$ cat src/rtl/fetch_sequencer_pkg.sv
// Shared types and constants for the MIPS fetch PC sequencer.
// FETCH_DELAY_SLOT_EN selects delay-slot retirement instead of squash-on-redirect.
package mips_fetch_pkg;

  localparam logic [29:0] PC_INIT_W = 30'h0000_0C00;  // 32'h0000_3000 >> 2
  localparam logic [29:0] EXC_VEC_W = 30'h0000_1060;  // 32'h0000_4180 >> 2

  typedef enum logic {
    IDLE,
    WAIT
  } fetch_state_t;

  typedef enum logic [1:0] {
    NONE,
    BR,
    JR,
    EXC
  } redirect_src_t;

  // Whether a redirect from this source kills the fetch outstanding in the same cycle.
  function automatic logic squashes(input redirect_src_t src);
`ifdef FETCH_DELAY_SLOT_EN
    return src == EXC;
`else
    return src != NONE;
`endif
  endfunction

endpackage

$ cat src/rtl/fetch_sequencer_if.sv
// Instruction-memory fetch port: request/address out, ack back in the same cycle as data.
interface fetch_sequencer_if;
  logic        imem_req;
  logic [29:0] imem_addr;
  logic        imem_ack;

  modport master (output imem_req, output imem_addr, input imem_ack);
  modport slave  (input imem_req, input imem_addr, output imem_ack);
endinterface

$ cat src/rtl/fetch_sequencer_redirect_pick.sv
// Priority selection among the redirect sources: exception > jr > branch.
module redirect_pick
  import mips_fetch_pkg::*;
#(
  parameter logic [29:0] EXC_TARGET = EXC_VEC_W
) (
  input  logic          br_valid,
  input  logic [29:0]   br_target,
  input  logic          jr_valid,
  input  logic [29:0]   jr_target,
  input  logic          exc_valid,
  output logic          rd_valid,
  output redirect_src_t rd_src,
  output logic [29:0]   rd_target
);

  // NOTE: every output of a combinational block gets a default first, so no path infers a latch.
  always_comb begin
    rd_src    = NONE;
    rd_target = '0;
    if (exc_valid) begin
      rd_src    = EXC;
      rd_target = EXC_TARGET;
    end else if (jr_valid) begin
      rd_src    = JR;
      rd_target = jr_target;
    end else if (br_valid) begin
      rd_src    = BR;
      rd_target = br_target;
    end
  end

  assign rd_valid = (rd_src != NONE);

endmodule

$ cat src/rtl/fetch_sequencer.sv
// Fetch PC sequencer: launches one imem request at a time, retires acked fetches to decode.
// Optional build macro FETCH_DELAY_SLOT_EN enables MIPS branch delay-slot behaviour.
module fetch_sequencer
  import mips_fetch_pkg::*;
#(
  parameter logic [31:0] PC_INIT = {PC_INIT_W, 2'b00},
  parameter logic [31:0] EXC_VEC = {EXC_VEC_W, 2'b00}
) (
  input  logic                      clk,
  input  logic                      reset,
  input  logic                      stall,
  input  logic                      br_valid,
  input  logic [29:0]               br_target,
  input  logic                      jr_valid,
  input  logic [29:0]               jr_target,
  input  logic                      exc_valid,
  fetch_sequencer_if.master         imem,
  output logic                      pc_valid,
  output logic [29:0]               pc_out
);

  localparam logic [29:0] PC_W  = PC_INIT[31:2];
  localparam logic [29:0] EXC_W = EXC_VEC[31:2];

  fetch_state_t  state_q, state_d;
  logic [29:0]   addr_q, addr_d;
  logic [29:0]   next_pc_q, next_pc_d;
  logic [29:0]   pend_tgt_q, pend_tgt_d;
  logic          pend_q, pend_d;
  logic          squash_q, squash_d;
  logic          pc_valid_d;
  logic [29:0]   pc_out_d;
  logic          rd_valid;
  redirect_src_t rd_src;
  logic [29:0]   rd_target;
  logic          acked, kill_now, launch;
  logic [29:0]   seq_pc;
`ifdef FETCH_DELAY_SLOT_EN
  logic          slot_owed_q, slot_owed_d;
`endif

  redirect_pick #(.EXC_TARGET(EXC_W)) u_pick (
    .br_valid  (br_valid),
    .br_target (br_target),
    .jr_valid  (jr_valid),
    .jr_target (jr_target),
    .exc_valid (exc_valid),
    .rd_valid  (rd_valid),
    .rd_src    (rd_src),
    .rd_target (rd_target)
  );

  assign acked          = (state_q == WAIT) && imem.imem_ack;
  assign kill_now       = (state_q == WAIT) && squashes(rd_src);
  assign imem.imem_req  = (state_q == WAIT);
  assign imem.imem_addr = addr_q;

  always_comb begin
    state_d    = state_q;
    addr_d     = addr_q;
    next_pc_d  = next_pc_q;
    pend_d     = pend_q;
    pend_tgt_d = pend_tgt_q;
    squash_d   = squash_q;
    pc_valid_d = 1'b0;
    pc_out_d   = pc_out;
    launch     = 1'b0;
    seq_pc     = next_pc_q;
`ifdef FETCH_DELAY_SLOT_EN
    slot_owed_d = slot_owed_q;
`endif

    // Latest redirect always replaces whatever target is still pending.
    if (rd_valid) begin
      pend_d     = 1'b1;
      pend_tgt_d = rd_target;
`ifdef FETCH_DELAY_SLOT_EN
      // With nothing in flight a branch owes one sequential fetch as its delay slot.
      slot_owed_d = (rd_src != EXC) && (state_q == IDLE);
`endif
    end
    if (kill_now && !acked) squash_d = 1'b1;

    case (state_q)
      IDLE: launch = !stall;
      WAIT: begin
        if (acked) begin
          if (!(squash_q || kill_now)) begin
            pc_valid_d = 1'b1;
            pc_out_d   = addr_q;
          end
          squash_d  = 1'b0;
          seq_pc    = addr_q + 30'd1;
          next_pc_d = seq_pc;
          launch    = !stall;
          if (stall) state_d = IDLE;
        end
      end
      default: state_d = IDLE;
    endcase

    if (launch) begin
      state_d = WAIT;
`ifdef FETCH_DELAY_SLOT_EN
      if (slot_owed_d) begin
        addr_d      = seq_pc;
        slot_owed_d = 1'b0;
      end else
`endif
      if (pend_d) begin
        addr_d = pend_tgt_d;
        pend_d = 1'b0;
      end else begin
        addr_d = seq_pc;
      end
    end
  end

  // NOTE: state registers use non-blocking assignments so every flop samples pre-edge values.
  always_ff @(posedge clk) begin
    if (reset) begin
      state_q    <= IDLE;
      addr_q     <= PC_W;
      next_pc_q  <= PC_W;
      pend_q     <= 1'b0;
      pend_tgt_q <= '0;
      squash_q   <= 1'b0;
      pc_valid   <= 1'b0;
      pc_out     <= PC_W;
`ifdef FETCH_DELAY_SLOT_EN
      slot_owed_q <= 1'b0;
`endif
    end else begin
      state_q    <= state_d;
      addr_q     <= addr_d;
      next_pc_q  <= next_pc_d;
      pend_q     <= pend_d;
      pend_tgt_q <= pend_tgt_d;
      squash_q   <= squash_d;
      pc_valid   <= pc_valid_d;
      pc_out     <= pc_out_d;
`ifdef FETCH_DELAY_SLOT_EN
      slot_owed_q <= slot_owed_d;
`endif
    end
  end

endmodule

$ cat src/flat_wrapper.sv
// flat-port wrapper written by rule: the top's interface ports become plain ports
module fetch_sequencer_flat import mips_fetch_pkg::*;
#(
  parameter logic [31:0] PC_INIT = {PC_INIT_W, 2'b00},
  parameter logic [31:0] EXC_VEC = {EXC_VEC_W, 2'b00}
)
  (clk, reset, stall, br_valid, br_target, jr_valid, jr_target, exc_valid, pc_valid, pc_out, imem_imem_req, imem_imem_addr, imem_imem_ack);
  fetch_sequencer_if imem_i ();
  input  logic clk;
  input  logic reset;
  input  logic stall;
  input  logic br_valid;
  input  logic [29:0] br_target;
  input  logic jr_valid;
  input  logic [29:0] jr_target;
  input  logic exc_valid;
  output logic pc_valid;
  output logic [29:0] pc_out;
  output wire logic [$bits(imem_i.imem_req)-1:0] imem_imem_req;
  output wire logic [$bits(imem_i.imem_addr)-1:0] imem_imem_addr;
  input wire logic [$bits(imem_i.imem_ack)-1:0] imem_imem_ack;
  assign imem_imem_req = imem_i.imem_req;
  assign imem_imem_addr = imem_i.imem_addr;
  assign imem_i.imem_ack = imem_imem_ack;
  fetch_sequencer #(.PC_INIT(PC_INIT), .EXC_VEC(EXC_VEC)) u_core (.clk(clk), .reset(reset), .stall(stall), .br_valid(br_valid), .br_target(br_target), .jr_valid(jr_valid), .jr_target(jr_target), .exc_valid(exc_valid), .imem(imem_i), .pc_valid(pc_valid), .pc_out(pc_out));
endmodule
$ cat config.mk
export PLATFORM = ihp-sg13g2
export DESIGN_NAME = fetch_sequencer_flat
export DESIGN_NICKNAME = d
export VERILOG_FILES = /design/src/rtl/fetch_sequencer_pkg.sv /design/src/rtl/fetch_sequencer_if.sv /design/src/rtl/fetch_sequencer_redirect_pick.sv /design/src/rtl/fetch_sequencer.sv /design/src/flat_wrapper.sv
export SDC_FILE = /design/constraint.sdc
export NUM_CORES = 1
export LEC_CHECK = 0
export BUFFER_PORTS_ARGS = -buffer_cell sg13g2_buf_4
export CORE_ASPECT_RATIO = 1.2
export CORE_UTILIZATION = 40
export CTS_BUF_LIST = sg13g2_buf_8
export CTS_CLUSTER_SIZE = 4
export DETAILED_ROUTE_END_ITERATION = 10
export HOLD_SLACK_MARGIN = 0.08
export PLACE_DENSITY = 0.66
export SYNTH_ARGS = -nofsm -noshare
export SYNTH_HDL_FRONTEND = slang
export SYNTH_SLANG_ARGS = --single-unit
$ cat constraint.sdc
create_clock -name clk -period 1.7 [get_ports clk]
set_clock_uncertainty 0.2 [all_clocks]
set_input_delay 0.51 -clock clk [delete_from_list [all_inputs] [get_ports clk]]
set_output_delay 0.51 -clock clk [all_outputs]
set_load 0.02 [all_outputs]
$ cat ihp-sg13g2_excerpts/config.mk
# From ihp-sg13g2/config.mk (excerpt)
# A value set with ?= is a default, which the design's own settings replace.
export DONT_USE_CELLS += \
sg13g2_lgcp_1 \
sg13g2_sighold \
sg13g2_slgcp_1 \
sg13g2_dfrbp_2
export CORE_MARGIN ?= 17.5
export PLACE_DENSITY ?= 0.65
export MIN_ROUTING_LAYER    ?= Metal2
export MAX_ROUTING_LAYER    ?= Metal5
$ cat ihp-sg13g2_excerpts/tech.lef
# From ihp-sg13g2/lef/sg13g2_tech.lef (excerpt)
LAYER Metal2
  TYPE ROUTING ;
  DIRECTION VERTICAL ;
  PITCH 0.48 ;
  WIDTH 0.20 ;
END Metal2
LAYER Metal3
  TYPE ROUTING ;
  DIRECTION HORIZONTAL ;
  PITCH 0.42 ;
  WIDTH 0.20 ;
END Metal3
LAYER Metal4
  TYPE ROUTING ;
  DIRECTION VERTICAL ;
  PITCH 0.48 ;
  WIDTH 0.20 ;
END Metal4
LAYER Metal5
  TYPE ROUTING ;
  DIRECTION HORIZONTAL ;
  PITCH 0.42 ;
  WIDTH 0.20 ;
END Metal5
# From ihp-sg13g2/lef/sg13g2_stdcell.lef (excerpt)
SITE CoreSite
  CLASS CORE ;
  SIZE 0.48 BY 3.78 ;
END CoreSite
$ cat ihp-sg13g2_excerpts/setRC.tcl
# From ihp-sg13g2/setRC.tcl (excerpt)
# kohm/um and pF/um, for estimates until the routed wires are extracted.
set_layer_rc -layer Metal2 -resistance 2.53519E-03 -capacitance 1.69121E-04
set_layer_rc -layer Metal3 -resistance 1.54329E-03 -capacitance 1.82832E-04
set_layer_rc -layer Metal4 -resistance 6.31424E-04 -capacitance 1.66454E-04
set_layer_rc -layer Metal5 -resistance 6.84051E-04 -capacitance 8.57431E-05
set_wire_rc -signal -resistance 2.07259E-03 -capacitance 1.73072E-04
set_wire_rc -clock -resistance 2.48603E-03 -capacitance 1.44812E-04
$ cat ihp-sg13g2_excerpts/cells.lib
/* An excerpt, not the whole library; the values are those that the flow read. It holds, for a
   selection of cell families, the type with the most instances after synthesis (run 1). Some cells
   of the worst setup path after layout (run 1) are included. Some of that path's arcs have their
   delay table, with only the index points near the path's slews and loads. Of an arc's conditions,
   only those that set its delay on the path are kept. The other tables are samples, cut to their
   first index points. Everything else is left out. */
/* ihp-sg13g2/lib/sg13g2_stdcell_typ_1p20V_25C.lib */
library (sg13g2_stdcell_typ_1p20V_25C) {
  delay_model : table_lookup;
  capacitive_load_unit (1,pf);
  leakage_power_unit : "1pW";
  time_unit : "1ns";
  voltage_unit : "1V";
  nom_temperature : 25;
  nom_voltage : 1.2;
  operating_conditions (sg13g2_stdcell_typ_1p20V_25C) {
    process : 1;
    temperature : 25;
    voltage : 1.2;
  }
  lu_table_template (TIMING_DELAY_7x7ds1) {
    variable_1 : input_net_transition;
    variable_2 : total_output_net_capacitance;
  }
  power_lut_template (passive_POWER_7x1ds1) {
    variable_1 : input_transition_time;
  }
  cell (sg13g2_a21oi_1) {
    area : 9.072;
    cell_leakage_power : 114.477;
    pin (Y) {
      direction : "output";
      function : "!((A1*A2)+B1)";
      max_capacitance : 0.3;
      timing () {
        related_pin : "A2";
        timing_sense : negative_unate;
        timing_type : combinational;
        cell_fall (TIMING_DELAY_7x7ds1) {
          index_1 ("0.0966, 0.174");
          index_2 ("0.001, 0.0234, 0.039");
          values ( \
            "0.0725252, 0.175583, 0.240124", \
            "0.0914559, 0.207923, 0.275062" \
          );
        }
      }
    }
    pin (A1) {
      direction : "input";
      capacitance : 0.00301392;
    }
    pin (A2) {
      direction : "input";
      capacitance : 0.00304949;
    }
    pin (B1) {
      direction : "input";
      capacitance : 0.00287829;
    }
  }
  cell (sg13g2_buf_2) {
    area : 9.072;
    pin (X) {
      direction : "output";
      function : "A";
      max_capacitance : 0.6;
      timing () {
        related_pin : "A";
        timing_sense : positive_unate;
        timing_type : combinational;
        cell_fall (TIMING_DELAY_7x7ds1) {
          index_1 ("0.0186, 0.0966");
          index_2 ("0.001, 0.0468, 0.078");
          values ( \
            "0.0610477, 0.122568, 0.157706", \
            "0.0973287, 0.160149, 0.195372" \
          );
        }
      }
    }
    pin (A) {
      direction : "input";
      capacitance : 0.00261926;
    }
  }
  cell (sg13g2_dfrbpq_1) {
    area : 48.9888;
    cell_leakage_power : 510.516;
    pin (Q) {
      direction : "output";
      function : "IQ";
      max_capacitance : 0.3;
      timing () {
        related_pin : "CLK";
        timing_sense : non_unate;
        timing_type : rising_edge;
        cell_rise (TIMING_DELAY_7x7ds1) {
          index_1 ("0.0186, 0.0966");
          index_2 ("0.001, 0.0234");
          values ( \
            "0.156312, 0.221556", \
            "0.193883, 0.259702" \
          );
        }
      }
    }
    pin (CLK) {
      direction : "input";
      capacitance : 0.00276968;
      internal_power () {
        rise_power (passive_POWER_7x1ds1) {
          index_1 ("0.0186, 0.0966");
          values ( \
            "0.0110468, 0.0106605" \
          );
        }
      }
    }
    pin (D) {
      direction : "input";
      capacitance : 0.00141962;
    }
    pin (RESET_B) {
      direction : "input";
      capacitance : 0.00508666;
    }
    ff (IQ,IQN) {
      clear : "RESET_B'";
      clocked_on : "CLK";
      next_state : "D";
    }
  }
  cell (sg13g2_mux2_1) {
    area : 18.144;
    pin (X) {
      direction : "output";
      function : "(!S*A0)+(S*A1)";
      max_capacitance : 0.3;
      timing () {
        related_pin : "S";
        timing_sense : negative_unate;
        timing_type : combinational;
        when : "(A0 * !A1)";
        cell_fall (TIMING_DELAY_7x7ds1) {
          index_1 ("0.0186, 0.0966, 0.174");
          index_2 ("0.001, 0.0234");
          values ( \
            "0.138607, 0.204684", \
            "0.171992, 0.237997", \
            "0.193266, 0.259153" \
          );
        }
      }
    }
    pin (A0) {
      direction : "input";
      capacitance : 0.00278055;
    }
    pin (A1) {
      direction : "input";
      capacitance : 0.00288461;
    }
    pin (S) {
      direction : "input";
      capacitance : 0.00505031;
    }
  }
  cell (sg13g2_nand2_1) {
    area : 7.2576;
    cell_leakage_power : 81.2456;
    pin (Y) {
      direction : "output";
      function : "!(A*B)";
      max_capacitance : 0.3;
    }
    pin (A) {
      direction : "input";
      capacitance : 0.00288593;
    }
    pin (B) {
      direction : "input";
      capacitance : 0.00297812;
    }
  }
  cell (sg13g2_nand4_1) {
    area : 10.8864;
    pin (Y) {
      direction : "output";
      function : "!(A*B*C*D)";
      max_capacitance : 0.3;
      timing () {
        related_pin : "D";
        timing_sense : negative_unate;
        timing_type : combinational;
        cell_fall (TIMING_DELAY_7x7ds1) {
          index_1 ("0.0186, 0.0966");
          index_2 ("0.001, 0.0234");
          values ( \
            "0.0829563, 0.26089", \
            "0.108794, 0.289985" \
          );
        }
      }
    }
    pin (A) {
      direction : "input";
      capacitance : 0.00287103;
    }
    pin (B) {
      direction : "input";
      capacitance : 0.00301034;
    }
    pin (C) {
      direction : "input";
      capacitance : 0.00302907;
    }
    pin (D) {
      direction : "input";
      capacitance : 0.00299934;
    }
  }
  cell (sg13g2_nor2_1) {
    area : 7.2576;
    cell_leakage_power : 82.9235;
    pin (Y) {
      direction : "output";
      function : "!(A+B)";
      max_capacitance : 0.3;
    }
    pin (A) {
      direction : "input";
      capacitance : 0.00304068;
    }
    pin (B) {
      direction : "input";
      capacitance : 0.00291906;
    }
  }
  cell (sg13g2_nor4_1) {
    area : 10.8864;
    pin (Y) {
      direction : "output";
      function : "!(A+B+C+D)";
      max_capacitance : 0.3;
      timing () {
        related_pin : "D";
        timing_sense : negative_unate;
        timing_type : combinational;
        cell_rise (TIMING_DELAY_7x7ds1) {
          index_1 ("0.0186, 0.0966, 0.174");
          index_2 ("0.001, 0.0234");
          values ( \
            "0.0712824, 0.340684", \
            "0.0957404, 0.36616", \
            "0.114737, 0.393262" \
          );
        }
      }
    }
    pin (A) {
      direction : "input";
      capacitance : 0.00298675;
    }
    pin (B) {
      direction : "input";
      capacitance : 0.003003;
    }
    pin (C) {
      direction : "input";
      capacitance : 0.00297233;
    }
    pin (D) {
      direction : "input";
      capacitance : 0.00283259;
    }
  }
  cell (sg13g2_o21ai_1) {
    area : 9.072;
    cell_leakage_power : 126.64;
    pin (Y) {
      direction : "output";
      function : "!((A1+A2)*B1)";
      max_capacitance : 0.3;
    }
    pin (A1) {
      direction : "input";
      capacitance : 0.00337155;
    }
    pin (A2) {
      direction : "input";
      capacitance : 0.0033406;
    }
    pin (B1) {
      direction : "input";
      capacitance : 0.00320963;
    }
  }
}
; Use of the excerpt's cells after synthesis (run 1)
[synth_cell_usage]
columns = cell_type, count, area_um2
row1 = dfrbpq_1, 124, 6074.6
row2 = nand2_1, 94, 682.2
row3 = a21oi_1, 82, 743.9
row4 = nor2_1, 80, 580.6
row5 = o21ai_1, 73, 662.3
row6 = mux2_1, 33, 598.8
row7 = nand4_1, 9, 98.0
row8 = buf_2, 6, 54.4
row9 = nor4_1, 5, 54.4
row10 = types not in the excerpt (23), 271, 2685.0
row11 = all cells, 777, 12234.2

; Worst setup path after layout (run 1), arc by arc
; Extracted parasitics: loads include the wires, and delays are computed at the effective capacitance, not at the whole load.
[layout_launch]
kind = register -> register
launch_clock_arrival_ns = 0.3011
[layout_path_arcs]
columns = cell_type, pins, edge_in_out, input_wire_delay_ns, in_slew_ns, fanout, load_cap_pF, cell_delay_ns, out_arrival_ns
row1 = dfrbpq_1, CLK to Q, rise to rise, 0.0000, 0.0223, 2, 0.0123, 0.1908, 0.4920
row2 = nand4_1, D to Y, rise to fall, 0.0002, 0.0587, 1, 0.0030, 0.1121, 0.6043
row3 = buf_2, A to X, fall to fall, 0.0000, 0.0740, 3, 0.0251, 0.1193, 0.7236
row4 = buf_1, A to X, fall to fall, 0.0007, 0.0513, 6, 0.0229, 0.1208, 0.8450
row5 = or2_2, A to X, fall to fall, 0.0001, 0.0782, 3, 0.0140, 0.1664, 1.0116
row6 = nor4_1, D to Y, fall to rise, 0.0000, 0.0491, 1, 0.0064, 0.1458, 1.1575
row7 = mux2_1, S to X, rise to fall, 0.0001, 0.1660, 2, 0.0130, 0.2261, 1.3836
row8 = a22oi_1, B1 to Y, fall to rise, 0.0002, 0.0632, 1, 0.0105, 0.1319, 1.5158
row9 = a21oi_1, A2 to Y, rise to fall, 0.0002, 0.1261, 1, 0.0027, 0.0878, 1.6037
[layout_path_end]
t_arrival_ns = 1.6037
t_required_ns = 1.6806
path_slack_ns = 0.0768

==> results.toml, run 1 <==
[status]
status = "complete, but fails checks"
violations = "fanout limit"

[setup_path]
crit_slowest_cell = "mux2_1"
critPathCapture = "u_core.imem.imem_addr[14]$_SDFFE_PP0P_"
worstReg2RegStart = "u_core.imem.imem_addr[3]$_SDFFE_PP0P_"
critPathArrivalTime_ns = 1.60
critPathMaxStageDelay_ns = 0.23
cp.required_ns = 1.68
end_kind = "flop"
timing.rr.end = "u_core.imem.imem_addr[14]$_SDFFE_PP0P_"
cp_top_family = "simple AND/OR/NAND/NOR gates"
crit_type = "flop to flop"
crit_chain = "nand4_1, buf_2, buf_1, or2_2, nor4_1, mux2_1, a22oi_1, a21oi_1"
crit_path_start = "u_core.imem.imem_addr[3]$_SDFFE_PP0P_"
crit_fanout = 6
cp_num_buf_inv = 2
cp_num_cells = 8
r2r_cells = 8
r2r_slack_ns = 0.08
cp-start-kind = "flop"

[timing]
hold_viol_final = 0
finalCriticalPeriod_ns = 1.62
period_share_pct = 95.5
tightest_slew_ns = 0.230
fanout_violations = 1
holdWs_ns = 0.0997
relSlewSlack_pct = 90.8
clock.fmax_ghz = 0.616
setup_viol = 0
slew_viol_final = 0

[route]
drc_errors = 0
num_vias = 6256
ant_nets = 0
wl_um = 28700
drtPass1Iterations = 4
wl_per_cell_um = 24.7
drt_iter0_markers = 394
avgViaCountPerCell = 5.37

[yosys]
yosysTopAreaCellShare_pct = 49.7
synth_cells = 777
ys_seq_elements = 124
ys_top_cells_by_area = "dfrbpq_1 (50%), a21oi_1 (6.1%), nand2_1 (5.6%), o21ai_1 (5.4%), mux2_1 (4.9%)"
syn_area_um2 = 12200
yosys_warnings = 1
synth_ff_type = "dfrbpq_1"
synth.avg_cell_area_um2 = 15.7
yosysTopAreaCell = "dfrbpq_1"
synth.distinct_cells = 32
yosysMostFrequentCell = "dfrbpq_1"
synthTopCellsByCount = "dfrbpq_1 (124), nand2_1 (94), a21oi_1 (82), nor2_1 (80), o21ai_1 (73)"
synth.yosys.seq_area_share_pct = 49.7

[power]
p_leak_nw = 929
ir_drop_uv = 3820
pwr_density_cell_nw_per_um2 = 475

[layout]
nets = 1230
n_antenna_cell = 0
final_area_um2 = 17000
area_growth_pct = 38.8
drive_gt1_share_pct = 20.5
fillerInstances = 1690

[floorplanning]
die_y_um = 227
die_area_um2 = 44100
die_width_um = 195
num_rows = 50
ios = 129
nWellTaps = 0
start_util_pct = 40.6
core-area_um2 = 30100

[global_route]
grt-ovfl-total = 0
grt_max_degree = 17
track_usage_pct = 8.85
grt_pass1_wl_um = 44600
antenna_found_initial = 0
grt_pass1_vias = 6393

[place]
globalplace.congestion = 0.522
dp_hpwl_um = 22900
numPortBuffers = 128
placed_cell_area_um2 = 15800

[clock_network]
cts.clk_slew.worst_paths_ns = 0.03
cts-root-buf = "buf_8"
cts_buffer_depth = 3
cts_sinks = 124
cts_made_buffers = 49
htreeDepth = 5
insertion_delay_ns = 0.30
cts_tree = "done"

[flow_run]
drv_cap = 0

[worst_hold_path]
hold_class = "flop to flop"
flip-flops by register name (all words and copies together) (netlist names):
name                   flops
u_core.pc_valid            1
u_core.next_pc_q          30
u_core.squash_q            1
u_core.pc_out             30
u_core.pend_tgt_q         30
u_core.imem.imem_addr     30
u_core.pend_q              1
u_core.imem.imem_req       1
metrics by stage:
step                      setup slack [ns]  power (W)   TNS, ns  cells  util (%)
after CTS                           0.0338    0.00810         0   1164      56.3
after global routing              -0.00818    0.00833  -0.00818   1165      56.4
after global placement              -0.105    0.00495     -2.69   1111      52.3
final                               0.0769    0.00807         0   1165      56.4
after detailed placement            -0.120    0.00496     -3.09   1111      52.3
after floorplan                    -0.0245    0.00460   -0.0251    900         -
how the worst min path moves through the flow:
stage	startpoint	end	slack, ns	depth (start not counted)
after floorplan	u_core.next_pc_q[29]$_SDFF_PP0_	u_core.next_pc_q[29]$_SDFF_PP0_	0.08	2
after global placement	u_core.pc_out[15]$_SDFFE_PP0P_	u_core.pc_out[15]$_SDFFE_PP0P_	0.09	2
after detailed placement	u_core.pc_out[25]$_SDFFE_PP0P_	u_core.pc_out[25]$_SDFFE_PP0P_	0.1	2
after CTS	u_core.pc_out[12]$_SDFFE_PP0P_	u_core.pc_out[12]$_SDFFE_PP0P_	0.10	2
after global routing	u_core.pc_out[25]$_SDFFE_PP0P_	u_core.pc_out[25]$_SDFFE_PP0P_	0.12	2
final	u_core.pc_out[15]$_SDFFE_PP0P_	u_core.pc_out[15]$_SDFFE_PP0P_	0.1	2
logic make-up (layout without fill, tap and decap cells):
kind of cell / Yosys count / after routing / synth area share [%]
and+or+nand+nor: 336 / 336 / 23.1
muxes: 33 / 33 / 4.89
DFF: 124 / 124 / 49.7
buffers and inverters: 92 / 357 / 6.75
xor gates and xnor gates: 23 / 23 / 2.73
AOI/OAI and AO/OA: 168 / 168 / 12.8
other: 1 / 124 / 0.0593
area by class of cell:
cell class / count / area (µm²) / share of cell area (%)
Inverter: 11 / 59.9 / 0.353
Multi-Input combinational cell: 560 / 5350 / 31.5
Timing Repair Buffer: 293 / 3420 / 20.1
Tie cell: 124 / 900 / 5.30
Sequential cell: 124 / 6070 / 35.8
Clock buffer: 49 / 1160 / 6.81
Clock inverter: 4 / 21.8 / 0.128
worst min-delay path, stage by stage, from the launching register on:
cell,delay (ns)
dfrbpq_1,0.17
nand2_1,0.04
a21oi_1,0.05
cells in the final DEF, fill, tap and decap left out, types with 8 or more instances in the layout:
master / count
xnor2_1: 17
and2_1: 34
tiehi: 124
nand3_1: 16
buf_1: 110
a22oi_1: 8
a21oi_1: 81
mux2_1: 33
nand4_1: 9
nand2_1: 94
buf_8: 63
buf_2: 30
nand2b_1: 16
o21ai_1: 73
inv_1: 15
nor3_1: 48
nor2b_1: 17
buf_4: 139
dfrbpq_1: 124
nor2_1: 80
metal layers:
layer | wire length [µm] | global-route usage [%]
Metal2 | 16700 | 24.7
Metal5 | 0 | 0
Metal4 | 747 | 0.0607
Metal3 | 11300 | 12.2
what timing repair did:
item	CTS	global route
setup endpoints to repair	0	14
hold buffers	0	0
setup buffers	0	1
resized for setup	0	7
where the power goes:
group | switching, W | internal (W)
logic | 0.000418 | 0.000364
registers | 0.0000508 | 0.00410
clock network | 0.00102 | 0.00211
total | 0.00149 | 0.00658
(Power assumes the default switching activity.)
==> inputs of run 2 (changes only) <==
CORE_UTILIZATION = 46   (was 40)
PLACE_DENSITY = 0.74   (was 0.66)
==> run 2 against run 1 <==
Net effect: the flow still finishes with violations (fanout limit); setup slack worse by 0.0067 ns; total power shrank 0.15%; die area shrank 11%; sequential share of layout area down 0.063 points; critical path type unchanged; register-to-register slack barely moved; highest routed layer is now Metal5; hold slack worse by 0.0021 ns; combinational power barely moved.
==> results.toml, run 2 (same netlist as run 1, synthesis figures left out) <==
[status]
status = "complete, but fails checks"
violations = "fanout limit"

[timing]
rsz0062_at_grt = "yes"
clock.fmax_ghz = 0.614
setup_viol = 0
finalCriticalPeriod_ns = 1.63
relSlewSlack_pct = 88.7
fanout_violations = 1
hold_viol_final = 0
tightest_slew_ns = 0.283
period_share_pct = 95.9
slew_viol_final = 0

[worst_hold_path]
hold_end = "u_core.pc_out[28]$_SDFFE_PP0P_"
holdPathStages = 2
holdCritStartpoint = "u_core.pc_out[28]$_SDFFE_PP0P_"
hold_class = "flop to flop"

[floorplanning]
nWellTaps = 0
start_util_pct = 47.4
num_rows = 46
die_area_um2 = 39300
ios = 129
core-area_um2 = 25800
die_y_um = 214
die_width_um = 184

[power]
ir_drop_uv = 6150
pwr_density_cell_nw_per_um2 = 473
power_w = 0.00805
p_leak_nw = 663

[setup_path]
cp.required_ns = 1.67
crit_slowest_cell = "dfrbpq_1"
crit_type = "flop to flop"
r2r_cells = 9
critPathArrivalTime_ns = 1.60
end_kind = "flop"
crit_fanout = 6
r2r_slack_ns = 0.07
critPathMaxStageDelay_ns = 0.18
cp-start-kind = "flop"
timing.rr.end = "u_core.imem.imem_addr[26]$_SDFFE_PP0P_"
worstReg2RegStart = "u_core.imem.imem_addr[14]$_SDFFE_PP0P_"
crit_chain = "nand4_1, buf_1, nor4_2, buf_8, buf_8, nand4_1, xnor2_1, o21ai_1, a21oi_1"

[global_route]
grt_pass1_vias = 6299
grt-ovfl-total = 0
grt_pass1_wl_um = 43000
track_usage_pct = 9.67
grt_max_degree = 17
antenna_found_initial = 0

[layout]
final_common_cell = "buf_4"
final_area_um2 = 17000
area_growth_pct = 39.1
final_util_pct = 66.0
nets = 1226
n_antenna_cell = 0
layout_common_cells = "buf_4 (139), tiehi (124), dfrbpq_1 (122)"
drive_gt1_share_pct = 20.9

[route]
avgViaCountPerCell = 5.45
num_vias = 6323
drtPass1Iterations = 4
drt_iter0_markers = 342
ant_nets = 0
wl_per_cell_um = 24.1
drc_errors = 0
wl_um = 28000

[clock_network]
cts_sinks = 124
htreeDepth = 5
cts_tree = "done"
insertion_delay_ns = 0.30
cts_made_buffers = 49
cts-root-buf = "buf_8"
cts.clk_slew.worst_paths_ns = 0.03
cts_buffer_depth = 3

[place]
numPortBuffers = 128
dp_hpwl_um = 22200
globalplace.congestion = 0.523
placed_cell_area_um2 = 15700

[flow_run]
drv_cap = 0
## run 2: changes by cell type in the layout (fill, tap and decap cells not counted), moves of 2 or more
cell	previous run	this run
buf_1	110	105
buf_8	63	67
buf_2	30	27
dfrbpq_1	124	122
dfrbpq_2	0	2
## run 2: what timing repair did
| item | 4_1_cts | 5_1_grt |
|---|---|---|
| gates resized for setup | 0 | 13 |
| pin swaps | 1 | 15 |
| hold buffers | 0 | 0 |
| hold endpoints to repair | 0 | 0 |
| setup buffers | 1 | 4 |
| setup endpoints to repair | 4 | 11 |
## run 2: final cells by class
cell class,count,area [µm²]
multi-input combinational,560,5360
timing repair buffer,289,3450
inverter,11,59.9
sequential,124,6080
clock buffer,49,1160
fill,1313,8770
clock inverter,4,21.8
tie,124,900
## run 2: report_power, final
part	internal [W]	switching [W]
Clock	0.00211	0.00101
Sequential	0.00410	0.0000460
Combinational	0.000365	0.000419
Total	0.00658	0.00147
## run 2: worst max-delay path by stage
stage | from | endpoint | slack [ns] | depth (start not counted)
final | u_core.imem.imem_addr[14]$_SDFFE_PP0P_ | u_core.imem.imem_addr[26]$_SDFFE_PP0P_ | 0.07 | 9
after global routing | u_core.imem.imem_addr[14]$_SDFFE_PP0P_ | u_core.imem.imem_addr[19]$_SDFFE_PP0P_ | -0.05 | 9
after CTS | u_core.imem.imem_addr[0]$_SDFFE_PP0P_ | imem_imem_addr[0] | 0.03 | 3
after detailed placement | br_valid | u_core.pc_out[21]$_SDFFE_PP0P_ | -0.09 | 7
after global placement | br_valid | u_core.pc_out[28]$_SDFFE_PP0P_ | -0.04 | 7
after floorplan | br_valid | u_core.imem.imem_addr[7]$_SDFFE_PP0P_ | -0.02 | 8
## run 2: worst max-delay path: cells and delay by family (launching register included)
family                    cells  cell delay (ns)
AOI/OAI and AO/OA             2             0.23
buffers and inverters         3             0.31
and+or+nand+nor               3             0.42
DFF                           1             0.18
xor gates and xnor gates      1             0.15
## run 2: routing by layer
metal / track usage (%) / wire length, µm / vias to the layer above
Metal4: 0.286 / 1080 / 3
Metal2: 27.1 / 16400 / 2794
Metal1: - / - / 3362
Metal5: 0 / 25 / -
Metal3: 12.9 / 10500 / 164
## run 2: metrics by stage
step / setup slack (ns) / hold slack, ns / std cells / setup TNS (ns)
final: 0.0702 / 0.0976 / 1161 / 0
after global routing: -0.0466 / 0.117 / 1161 / -0.163
after CTS: 0.0265 / 0.101 / 1157 / 0
after detailed placement: -0.0923 / 0.0938 / 1103 / -1.81
after global placement: -0.0420 / 0.0883 / 1103 / -0.576
after floorplan: -0.0245 / 0.0764 / 900 / -0.0251
